### src/rtl/serial_pattern_tx.sv
// Serializes a captured word (PATTERN or i_data) LSB first, repeats it i_repeat+1
// times with GAP idle-level cycles after every frame, and pulses o_done when finished.
//
// Handshake: a request is accepted on the rising edge where i_valid=1 and o_ready=1.
// o_ready is high only in IDLE. Request inputs are ignored when no accept occurs.
module serial_pattern_tx #(
  parameter int               WIDTH      = 9,
  parameter logic [WIDTH-1:0] PATTERN    = 9'b101000111,
  parameter int               GAP        = 2,
  parameter logic             IDLE_LEVEL = 1'b0
) (
  input  logic             i_clk,
  input  logic             i_rst_n,
  input  logic             i_valid,
  input  logic [WIDTH-1:0] i_data,
  input  logic             i_sel_pattern,
  input  logic [3:0]       i_repeat,
  output logic             o_ready,
  output logic             s_data,
  output logic             o_busy,
  output logic             o_done,
  output logic [1:0]       o_state
);

  localparam int CNT_W = (WIDTH > 1) ? $clog2(WIDTH) : 1;
  localparam logic [CNT_W-1:0] BIT_LAST = CNT_W'(WIDTH - 1);
  localparam logic [3:0]       GAP_LAST = (GAP > 0) ? 4'(GAP - 1) : 4'd0;

  typedef enum logic [1:0] {
    ST_IDLE  = 2'd0,
    ST_SHIFT = 2'd1,
    ST_GAP   = 2'd2
  } state_t;

  state_t           state_q, state_d;
  logic [WIDTH-1:0] word_q, word_d;
  logic [WIDTH-1:0] shift_q, shift_d;
  logic [CNT_W-1:0] bit_cnt_q, bit_cnt_d;
  logic [3:0]       gap_cnt_q, gap_cnt_d;
  logic [3:0]       rep_cnt_q, rep_cnt_d;
  logic             sdata_q, sdata_d;
  logic             done_q, done_d;
  logic [WIDTH-1:0] sel_word;

  assign sel_word = i_sel_pattern ? PATTERN : i_data;

  always_ff @(posedge i_clk or negedge i_rst_n) begin
    if (!i_rst_n) begin
      state_q   <= ST_IDLE;
      word_q    <= '0;
      shift_q   <= '0;
      bit_cnt_q <= '0;
      gap_cnt_q <= '0;
      rep_cnt_q <= '0;
      sdata_q   <= IDLE_LEVEL;
      done_q    <= 1'b0;
    end else begin
      state_q   <= state_d;
      word_q    <= word_d;
      shift_q   <= shift_d;
      bit_cnt_q <= bit_cnt_d;
      gap_cnt_q <= gap_cnt_d;
      rep_cnt_q <= rep_cnt_d;
      sdata_q   <= sdata_d;
      done_q    <= done_d;
    end
  end

  // s_data is always the registered next bit; the shifter holds the bits not yet sent.
  always_comb begin
    state_d   = state_q;
    word_d    = word_q;
    shift_d   = shift_q;
    bit_cnt_d = bit_cnt_q;
    gap_cnt_d = gap_cnt_q;
    rep_cnt_d = rep_cnt_q;
    sdata_d   = IDLE_LEVEL;
    done_d    = 1'b0;
    case (state_q)
      ST_IDLE: begin
        if (i_valid) begin
          word_d    = sel_word;
          shift_d   = sel_word >> 1;
          sdata_d   = sel_word[0];
          bit_cnt_d = '0;
          rep_cnt_d = i_repeat;
          state_d   = ST_SHIFT;
        end
      end
      ST_SHIFT: begin
        if (bit_cnt_q == BIT_LAST) begin
          if (GAP > 0) begin
            gap_cnt_d = '0;
            state_d   = ST_GAP;
          end else if (rep_cnt_q != 4'd0) begin
            rep_cnt_d = rep_cnt_q - 4'd1;
            shift_d   = word_q >> 1;
            sdata_d   = word_q[0];
            bit_cnt_d = '0;
          end else begin
            done_d  = 1'b1;
            state_d = ST_IDLE;
          end
        end else begin
          sdata_d   = shift_q[0];
          shift_d   = shift_q >> 1;
          bit_cnt_d = bit_cnt_q + CNT_W'(1);
        end
      end
      ST_GAP: begin
        if (gap_cnt_q == GAP_LAST) begin
          if (rep_cnt_q != 4'd0) begin
            rep_cnt_d = rep_cnt_q - 4'd1;
            shift_d   = word_q >> 1;
            sdata_d   = word_q[0];
            bit_cnt_d = '0;
            state_d   = ST_SHIFT;
          end else begin
            done_d  = 1'b1;
            state_d = ST_IDLE;
          end
        end else begin
          gap_cnt_d = gap_cnt_q + 4'd1;
        end
      end
      default: begin
        state_d = ST_IDLE;
      end
    endcase
  end

  assign o_ready = (state_q == ST_IDLE);
  assign o_busy  = (state_q != ST_IDLE);
  assign o_done  = done_q;
  assign s_data  = sdata_q;
  assign o_state = state_q;

endmodule

### config.mk
export PLATFORM = ihp-sg13g2
export DESIGN_NAME = serial_pattern_tx
export DESIGN_NICKNAME = d
export VERILOG_FILES = /design/src/rtl/serial_pattern_tx.sv
export SDC_FILE = /design/constraint.sdc
export NUM_CORES = 1
export LEC_CHECK = 0
export BUFFER_PORTS_ARGS = -buffer_cell sg13g2_buf_4
export CORE_UTILIZATION = 57
export CTS_CLUSTER_DIAMETER = 150
export DETAILED_ROUTE_END_ITERATION = 8
export GPL_ROUTABILITY_DRIVEN = 0
export MAX_ROUTING_LAYER = Metal4
export PLACE_DENSITY = 0.93
export SYNTH_ARGS = -nofsm -noshare
export SYNTH_HDL_FRONTEND = slang
export SYNTH_SLANG_ARGS = --single-unit
### constraint.sdc
create_clock -name i_clk -period 1.3 [get_ports i_clk]
set_input_delay 0.065 -clock i_clk [delete_from_list [all_inputs] [get_ports i_clk]]
set_output_delay 0.065 -clock i_clk [all_outputs]
set_load 0.02 [all_outputs]
### Word-level counts from Yosys, hierarchy flattened

Index checks and enable logic that the tools add are counted.

* add/sub/neg operators: 3
* equality and inequality tests: 10
* muxes and demuxes: 31
* reductions and logical operators: 11

Operator list (number)
* $mux 9: 5
* $mux 4: 9
* $pmux 9 s3: 1
* $pmux 4 s2: 2
* $ne 2x2->1 const B: 6
* $pmux 4 s3: 1
* $add 4x1->4 const B: 2
* $mux 1: 8
* $mux 2: 3
* $pmux 2 s3: 1
* $reduce_and 3->1: 2
* $reduce_bool 2->1: 3
* $reduce_and 5->1: 1
* $eq 4x1->1 const B: 1
* $eq 4x4->1 const B: 1
* $reduce_and 4->1: 1
* $reduce_bool 4->1: 1
* $sub 4x1->4 const B: 1
* $pmux 1 s3: 1
* $reduce_bool 3->1: 1
* $eq 2x1->1 const B: 1
* $eq 2x2->1 const B: 1
* $logic_not 2->1: 1
* $reduce_and 2->1: 1

* flip-flop bits (word level): 34
* output and inout bits: 6

### Logic depth before layout (Yosys ltp)

Gate-level depths: netlist (run 1).

* depth after elaboration: 4
* depth in mapped cells: 7
* mapped depth without buffers: 4

### Worst setup path after synthesis (run 1)

Ideal clock, no wire load.

* kind: register to register
* start point: reg state_q[1], in the netlist o_state[1]
* end point: reg shift_q[5]
* setup time: 0.122 ns
* data arrival time: 1.107 ns
* data required time: 1.178 ns
* slack: 0.071 ns
* stages on the path, launching flop included: 8
* buffers on the path: 3
* cell sequence: dfrbpq_1 > nor2_1 > and2_1 > buf_4 > or3_1 > buf_8 > buf_16 > mux2_1

* word-level cells in the longest chain between the ends: 3

Ends and longest elaborated chain
* start: declaration: RTL line 35 `state_t state_q, state_d;`
* start signal: assignment: RTL line 58 `state_q <= state_d;`
* $logic_not 2->1 (*)
* net o_ready: RTL line 18 `output logic o_ready,`
* $ne 2x2->1 (no line) / $reduce_bool 3->1 (equally long branches)
* $reduce_and 5->1 (no line)
* end signal: assignment: RTL line 60 `shift_q <= shift_d;`
* end: declaration: RTL line 37 `logic [WIDTH-1:0] shift_q, shift_d;`

The timed path passes the listed nets; every way through them passes the cells marked *.
A chain may end at the register's enable or synchronous reset.

### Worst setup path after layout (run 1)

* start point: reg state_q[0], in the netlist o_state[0]
* end point: reg shift_q[1]

* word-level cells in the longest chain between the ends: 3

Ends and longest elaborated chain
* $eq 2x2->1, or another cell as far along: RTL line 79 `case (state_q)`
* $ne 2x2->1 (no line) / $reduce_bool 3->1 (equally long branches)
* $reduce_and 5->1 (no line)

Parallel ways exist; a longest one is shown, timed or not.

==> impl_metrics.ini, run 1 <==
[grt]
grt_pass1_wl_mm = 9.158
antenna_found_initial = 0
overflow = 0
grt_usage = 0.1046
grt_pass1_vias = 1426
grt_max_degree = 9

[finish]
layout-drive-gt1-share = 0.1927
final_nets = 230
multi_input_area_um2 = 1217
fillers = 222
area_delta_synth_final_pct = 16.94
seqCellArea_um2 = 1617
diodes = 0

[clock_tree]
clkTransAtPathRegs_ns = 0.04
cts_made_buffers = 9
cts_max_path_buffers = 2
cts_root_buf = buf_4
clk_latency_ns = 0.22
postCtsSetupBuffers = 0
cts.sinks = 33
ctsHoldBuffers = 0
cts_tree = done
htree_levels = 3

[timing]
whs_ns = 0.04820
drv_fanout = 0
fin_crit_ns = 1.243
setup_viol = 0
finalCritPeriodShare = 0.9562
hold_viol = 0
setup_slack_ns = 0.05697
relSlewSlack = 0.8884
worstMarginPinSlew_ns = 0.2798
fmax_mhz = 804.5
final-max-slew-violation-count = 0
rsz0062_at_grt = no
fin_tns_setup_ns = 0
final.setup_skew_ns = 0.004051

[worst_setup_path]
critPathRequiredTime_ns = 1.40
path_max_fanout = 7
cp-end-kind = flop
cp.arrival_ns = 1.35
cp-start-kind = flop
critPathKind = flop to flop

[route]
drt_iter0_markers = 82
top_layer = Metal4
metal3_length_mm = 2.412
first_pass_iters = 4
wl_metal4_um = 178
antenna_left = 0
drcViolationCount = 0
routed_wl_mm = 5.732
routedWlPerCell_um = 26.29
vias = 1386
wl_metal2_mm = 3.141
via_per_inst = 6.358

[floorplan]
tap_cells = 0
rows = 18
die_w_um = 107.7
fp.dieArea_um2 = 11590
start_util = 0.6144
die_y_um = 107.7
boundaryPins = 23
fp.coreArea_um2 = 4899

[logic_synthesis]
ys_seq_area_frac = 0.5371
synthesis.nets = 189
synth_cells = 172
yosysWarnings = 1
synth_area_per_cell_um2 = 17.50
syn-cell-area_um2 = 3010
ys_seq_elements = 33
synth_cell_types = 27

[power]
power_density_nw_per_um2 = 1083
leakage_nw = 110.5
peakVddDrop_v = 0.009191

[run]
cap_violations = 0

[status]
status = complete, no violations

[place]
dp_hpwl_mm = 4.232
port_buffers = 22
post-place-ws_ns = 0.08384

[worst_hold_path]
hold_path_class = primary input to flop
-- per-layer routing --
| metal | vias to the layer above | GRT usage |
|---|---|---|
| Metal2 | 640 | 0.1957 |
| Metal4 | 0 | 0 |
| Metal3 | 37 | 0.1150 |
| Metal1 | 709 | - |
| Metal5 | - | - |
-- timing repair --
item / CTS / global route
setup endpoints to repair: 0 / 1
resized for setup: 0 / 2
hold endpoints to repair: 0 / 0
-- layout make-up --
cell class              count  share of cell area
multi-input cells         120              0.3459
clock buffers               9             0.03711
repair buffers             38              0.1299
clock inverters             7             0.01082
inverters                  11             0.01701
flip-flops and latches     33              0.4593
-- placed cells by master, fill, tap and decap left out --
cell / count
a21o_1: 1
a21oi_1: 4
a22oi_1: 11
and2_1: 3
buf_1: 12
buf_2: 3
buf_4: 31
buf_8: 1
dfrbpq_1: 33
inv_1: 18
mux2_1: 7
mux2_2: 3
nand2_1: 23
nand2b_1: 6
nand2b_2: 1
nand3_1: 6
nand4_1: 1
nor2_1: 8
nor2b_1: 3
nor2b_2: 1
nor3_1: 1
nor4_1: 1
nor4_2: 1
o21ai_1: 31
or3_1: 2
or3_2: 1
xnor2_1: 4
xor2_1: 1
-- worst max-delay path, cell delays in order (launching register included) --
cell      delay, ns
dfrbpq_1       0.23
nand2b_2       0.19
nor4_2         0.20
or3_1          0.16
buf_2          0.15
mux2_2         0.20
-- logic make-up (layout without fill, tap and decap cells) --
logic type                Yosys count  after routing  share of synthesized area
and+or+nand+nor                    58             58                     0.1676
AOI/OAI and AO/OA                  47             47                     0.1494
DFF                                33             33                     0.5371
buffers and inverters              19             65                    0.05968
muxes                              10             10                    0.06209
xor gates and xnor gates            5              5                    0.02411
-- sequential cells by signal (all words and copies together) (netlist names) --
register	count
bit_cnt_q	4
gap_cnt_q	4
o_done	1
o_state	2
rep_cnt_q	4
s_data	1
shift_q	8
word_q	9
-- power by group --
group / total, mW / switching [mW] / internal, mW
Clock: 0.523 / 0.253 / 0.269
Combinational: 1.12 / 0.584 / 0.538
Sequential: 2.17 / 0.211 / 1.96
-- Yosys cell counts --
library cell,count,share of area
dfrbpq_1,33,0.54
o21ai_1,31,0.093
nand2_1,23,0.055
a22oi_1,11,0.040
inv_1,11,0.020
nor2_1,8,0.019
mux2_1,7,0.042
nand2b_1,6,0.018
nand3_1,6,0.018
buf_1,5,0.012
a21oi_1,4,0.012
nor2b_1,4,0.012
xnor2_1,4,0.019
and2_1,3,0.0090
mux2_2,3,0.020
or3_1,2,0.0084
a21o_1,1,0.0042
buf_16,1,0.015
buf_4,1,0.0048
buf_8,1,0.0078
nand2b_2,1,0.0048
nand4_1,1,0.0036
nor3_1,1,0.0030
nor4_1,1,0.0036
nor4_2,1,0.0072
or3_2,1,0.0048
xor2_1,1,0.0048
-- path summary, 6_finish.rpt --
kind                                endpoint  cells past startpoint  startpoint  slack [ns]
min in group asynchronous       gap_cnt_q[0]                      1     i_rst_n        0.06
worst min register to register     word_q[1]                      2   word_q[1]        0.29
worst min-delay path               word_q[4]                      3   i_data[4]        0.05
worst max-delay path              shift_q[1]                      5  o_state[0]        0.06
max in group asynchronous       rep_cnt_q[2]                      2     i_rst_n        0.90
worst max register to register    shift_q[1]                      5  o_state[0]        0.06
-- stage by stage --
step | instance area (um^2) | instances | utilization | power [mW]
floorplan | 3010 | 172 | - | 3.008
global placement | 3346 | 202 | 0.6830 | 3.168
detailed placement | 3346 | 202 | 0.6830 | 3.267
CTS | 3514 | 218 | 0.7174 | 3.805
global route | 3520 | 218 | 0.7185 | 4.014
finish | 3520 | 218 | 0.7185 | 3.813
No activity file was read; power rests on OpenSTA's default activity.
==> run 2: changes to the inputs <==
--- a/config.mk
+++ b/config.mk
@@ -6,7 +6,9 @@
 export NUM_CORES = 1
 export LEC_CHECK = 0
 export BUFFER_PORTS_ARGS = -buffer_cell sg13g2_buf_4
-export CORE_UTILIZATION = 57
+export CELL_PAD_IN_SITES_DETAIL_PLACEMENT = 0
+export CELL_PAD_IN_SITES_GLOBAL_PLACEMENT = 2
+export CORE_UTILIZATION = 39
 export CTS_CLUSTER_DIAMETER = 150
 export DETAILED_ROUTE_END_ITERATION = 8
 export GPL_ROUTABILITY_DRIVEN = 0
==> impl_metrics.ini, run 2 (same netlist as run 1, synthesis figures left out) <==
[status]
status = complete, no violations

[clock_tree]
cts_tree = done
clkTransAtPathRegs_ns = 0.04
cts.sinks = 33
ctsHoldBuffers = 0
cts_max_path_buffers = 2
cts_resized = 0
cts_made_buffers = 9
htree_levels = 3
postCtsSetupBuffers = 0
cts_root_buf = buf_4
clk_latency_ns = 0.22

[worst_hold_path]
hold_path_end = word_q[3]
hold_path_depth = 3
hold_path_class = primary input to flop
min_from = i_data[3]

[timing]
fin_crit_ns = 1.171
final.setup_skew_ns = 0.006018
final-max-slew-violation-count = 0
fmax_mhz = 853.8
drv_fanout = 0
setup_viol = 0
worstMarginPinSlew_ns = 0.2319
rsz0062_at_grt = no
finalCritPeriodShare = 0.9009
relSlewSlack = 0.9075
fin_tns_setup_ns = 0
hold_viol = 0

[finish]
final_cells = 220
diodes = 0
layout-drive-gt1-share = 0.1909
design_area_um2 = 3544
largest_register_ffs = 9
final_nets = 232
area_delta_synth_final_pct = 17.72
largest-register = word_q
final_cell_mix = dfrbpq_1, buf_4, o21ai_1, nand2_1, inv_1
top_regs = word_q (9), shift_q (8)
fin_util = 0.4878

[route]
wl_metal4_um = 65
routedWlPerCell_um = 22.92
drcViolationCount = 0
wl_metal2_mm = 2.606
antenna_left = 0
vias = 1319
first_pass_iters = 4
metal3_length_mm = 2.371
drt_iter0_markers = 61
via_per_inst = 5.995
routed_wl_mm = 5.042

[worst_setup_path]
r2r-start = gap_cnt_q[1]
r2r_end = shift_q[0]
ff2ff_setup_slack_ns = 0.13
crit_top_cell = or3_1
crit_family = simple AND/OR/NAND/NOR gates
cp_cell_sequence = or3_1, nor4_2, or3_1, buf_2, mux2_2
max_stage_delay_ns = 0.21
reg2regPathDepth = 5
cp-start-kind = flop
cp.arrival_ns = 1.28
crit_start = gap_cnt_q[1]
cp-end-kind = flop
critPathKind = flop to flop
slowest_stage = dfrbpq_1
crit_buf_inv = 1
path_max_fanout = 8
critPathRequiredTime_ns = 1.41

[place]
dp_cells = 204
port_buffers = 22
dp_hpwl_mm = 3.943
placed_area_um2 = 3375

[floorplan]
fp.dieArea_um2 = 15090
die_w_um = 122.9
rows = 22
die_y_um = 122.9
tap_cells = 0
boundaryPins = 23
fp.coreArea_um2 = 7265
start_util = 0.4143

[grt]
antenna_found_initial = 0
grt_pass1_vias = 1361
overflow = 0
grt_pass1_wl_mm = 8.222
grt_usage = 0.06790
grt_max_degree = 9

[power]
peakVddDrop_v = 0.007982
leakage_nw = 251.1
power_density_nw_per_um2 = 1058

[run]
cap_violations = 0
[run 2: cell count changes in the layout (fill, tap and decap cells not counted)]
cell     change
buf_4        +2
buf_1        +1
buf_2        -1
nor2b_1      +1
nor2b_2      -1
[run 2: through the flow]
stage                     hold slack (ns)  setup WS [ns]  power (mW)
final                             0.03907         0.1288       3.750
after global routing              0.02129        0.03398       3.969
after CTS                         0.03097         0.1201       3.784
after detailed placement           0.2690         0.1234       3.262
after global placement             0.2632         0.1645       3.211
after floorplan                    0.1620        0.07141       3.008
[run 2: metal layers]
layer	up-vias	part of all wire	track usage
Metal1	709	-	-
Metal2	594	0.52	0.1207
Metal3	16	0.47	0.07923
Metal4	0	0.013	0
Metal5	-	0	-
[run 2: final cells by class]
class,count,area (um^2)
clock buffers,9,130.6
clock inverters,7,38.10
fillers,430,3721
inverters,11,59.88
multi-input cells,120,1214
flip-flops and latches,33,1617
repair buffers,40,484.4
[run 2: report_power, final]
group          internal [mW]  total (mW)  switching [mW]
sequential              1.96        2.15           0.187
clock                  0.269       0.519           0.250
combinational          0.551        1.09           0.534
total                   2.78        3.75           0.971
[run 2: worst max-delay path by stage]
stage                      end  cells after the start  slack, ns
floorplan           shift_q[5]                      7       0.07
global placement    shift_q[7]                      5       0.16
detailed placement  shift_q[7]                      5       0.12
CTS                 shift_q[0]                      5       0.12
global route        shift_q[0]                      5       0.03
finish              shift_q[0]                      5       0.13
[run 2: worst register-to-register path, stage by stage (launching register included)]
cell and delay [ns]:
dfrbpq_1 0.21, or3_1 0.21, nor4_2 0.15, or3_1 0.13, buf_2 0.15, mux2_2 0.20
==> run 3: changes to the inputs <==
--- a/config.mk
+++ b/config.mk
@@ -14,6 +14,7 @@
 export GPL_ROUTABILITY_DRIVEN = 0
 export MAX_ROUTING_LAYER = Metal4
 export PLACE_DENSITY = 0.93
+export REMOVE_ABC_BUFFERS = 1
 export SYNTH_ARGS = -nofsm -noshare
 export SYNTH_HDL_FRONTEND = slang
 export SYNTH_SLANG_ARGS = --single-unit
==> impl_metrics.ini, run 3 (same netlist as run 1, synthesis figures left out) <==
[place]
port_buffers = 22
dp_hpwl_mm = 3.928
post-place-ws_ns = 0.07844
placed_area_um2 = 3371

[clock_tree]
cts.sinks = 33
cts_root_buf = buf_4
clkTransAtPathRegs_ns = 0.04
cts_made_buffers = 9
htree_levels = 3
postCtsSetupBuffers = 0
cts_tree = done
cts_max_path_buffers = 2
clk_latency_ns = 0.22

[route]
routed_wl_mm = 5.204
via_per_inst = 6.090
first_pass_iters = 4
antenna_left = 0
drcViolationCount = 0
wl_metal4_um = 123
wl_metal2_mm = 2.685
metal3_length_mm = 2.396
drt_iter0_markers = 110
routedWlPerCell_um = 23.44
vias = 1352

[finish]
diodes = 0
area_delta_synth_final_pct = 17.66
fillers = 453
final_cell_mix = dfrbpq_1, o21ai_1, buf_4, nand2_1
layout-drive-gt1-share = 0.1757
final_common_cell = dfrbpq_1
largest-register = word_q
final_nets = 234
top_regs = word_q (9), shift_q (8)
largest_register_ffs = 9
design_area_um2 = 3542

[worst_setup_path]
crit_buf_inv = 1
cp.arrival_ns = 1.27
slowest_stage = nand2_1
path_max_fanout = 8
cp_cell_sequence = nand2b_2, buf_1, nand2_1, o21ai_1, mux2_1
critPathKind = flop to flop
cp-end-kind = flop
max_stage_delay_ns = 0.25
crit_family = simple AND/OR/NAND/NOR gates
cp-start-kind = flop
critPathRequiredTime_ns = 1.40

[timing]
fin_tns_setup_ns = 0
fmax_mhz = 854.2
relSlewSlack = 0.8635
rsz0062_at_grt = no
finalCritPeriodShare = 0.9005
whs_ns = 0.03720
final.setup_skew_ns = 0.004449
final-max-slew-violation-count = 0
hold_viol = 0
worstMarginPinSlew_ns = 0.3422
setup_viol = 0
fin_crit_ns = 1.171
drv_fanout = 0
setup_slack_ns = 0.1293

[floorplan]
die_w_um = 122.9
tap_cells = 0
die_y_um = 122.9
fp.coreArea_um2 = 7265
fp.dieArea_um2 = 15090
start_util = 0.4143
rows = 22
boundaryPins = 23

[status]
status = complete, no violations

[grt]
grt_pass1_vias = 1409
grt_max_degree = 9
antenna_found_initial = 0
grt_usage = 0.07048
grt_pass1_wl_mm = 8.560
overflow = 0

[worst_hold_path]
hold_path_class = primary input to flop

[run]
cap_violations = 0

[power]
power_density_nw_per_um2 = 1060
leakage_nw = 247.2
power_mw = 3.753
peakVddDrop_v = 0.02754
## run 3: changes by cell type in the layout (fill, tap and decap cells not counted), sizes merged
cell	delta
buf	+2
## run 3: cell type report
type,count,area [um^2],share of cell area
clock buffer,9,130.6,0.03689
clock inverter,7,38.10,0.01076
inverter,11,59.88,0.01691
multi-input combinational,120,1214,0.3427
sequential,33,1617,0.4565
timing repair buffer,42,482.6,0.1363
## run 3: path summary, 6_finish.rpt
kind / start / endpoint / slack, ns / cells past startpoint
worst max-delay path: o_state[0] / shift_q[2] / 0.13 / 5
min in group asynchronous: i_rst_n / word_q[6] / 0.05 / 1
worst min register to register: word_q[3] / word_q[3] / 0.28 / 2
worst min-delay path: i_data[4] / word_q[4] / 0.04 / 3
worst max register to register: o_state[0] / shift_q[2] / 0.13 / 5
max in group asynchronous: i_rst_n / gap_cnt_q[1] / 0.94 / 2
## run 3: stage by stage
| step | instances | utilization |
|---|---|---|
| detailed placement | 206 | 0.4640 |
| global route | 222 | 0.4875 |
| CTS | 222 | 0.4873 |
| floorplan | 164 | - |
| global placement | 206 | 0.4640 |
| finish | 222 | 0.4875 |
## run 3: where the power goes
group,internal (mW),switching (mW)
logic,0.537,0.540
registers,1.96,0.188
clock network,0.270,0.260
total,2.76,0.988
## run 3: what timing repair did
| action | 4_1_cts | 5_1_grt |
|---|---|---|
| endpoints found under the setup margin | 0 | 4 |
| resized for setup | 0 | 1 |
| hold buffers | 0 | 0 |
## run 3: tightest hold or removal path, delay by kind of cell
| family | cells | cell delay, ns |
|---|---|---|
| buffers and inverters | 1 | 0.06 |
| AND/OR/NAND/NOR | 1 | 0.05 |
| AO/OA/AOI/OAI | 1 | 0.05 |
## run 3: per-layer routing
layer	share of wire	GRT usage	vias to the layer above
Metal1	-	-	713
Metal4	0.024	0	0
Metal3	0.46	0.08107	24
Metal2	0.52	0.1268	615
Metal5	0	-	-
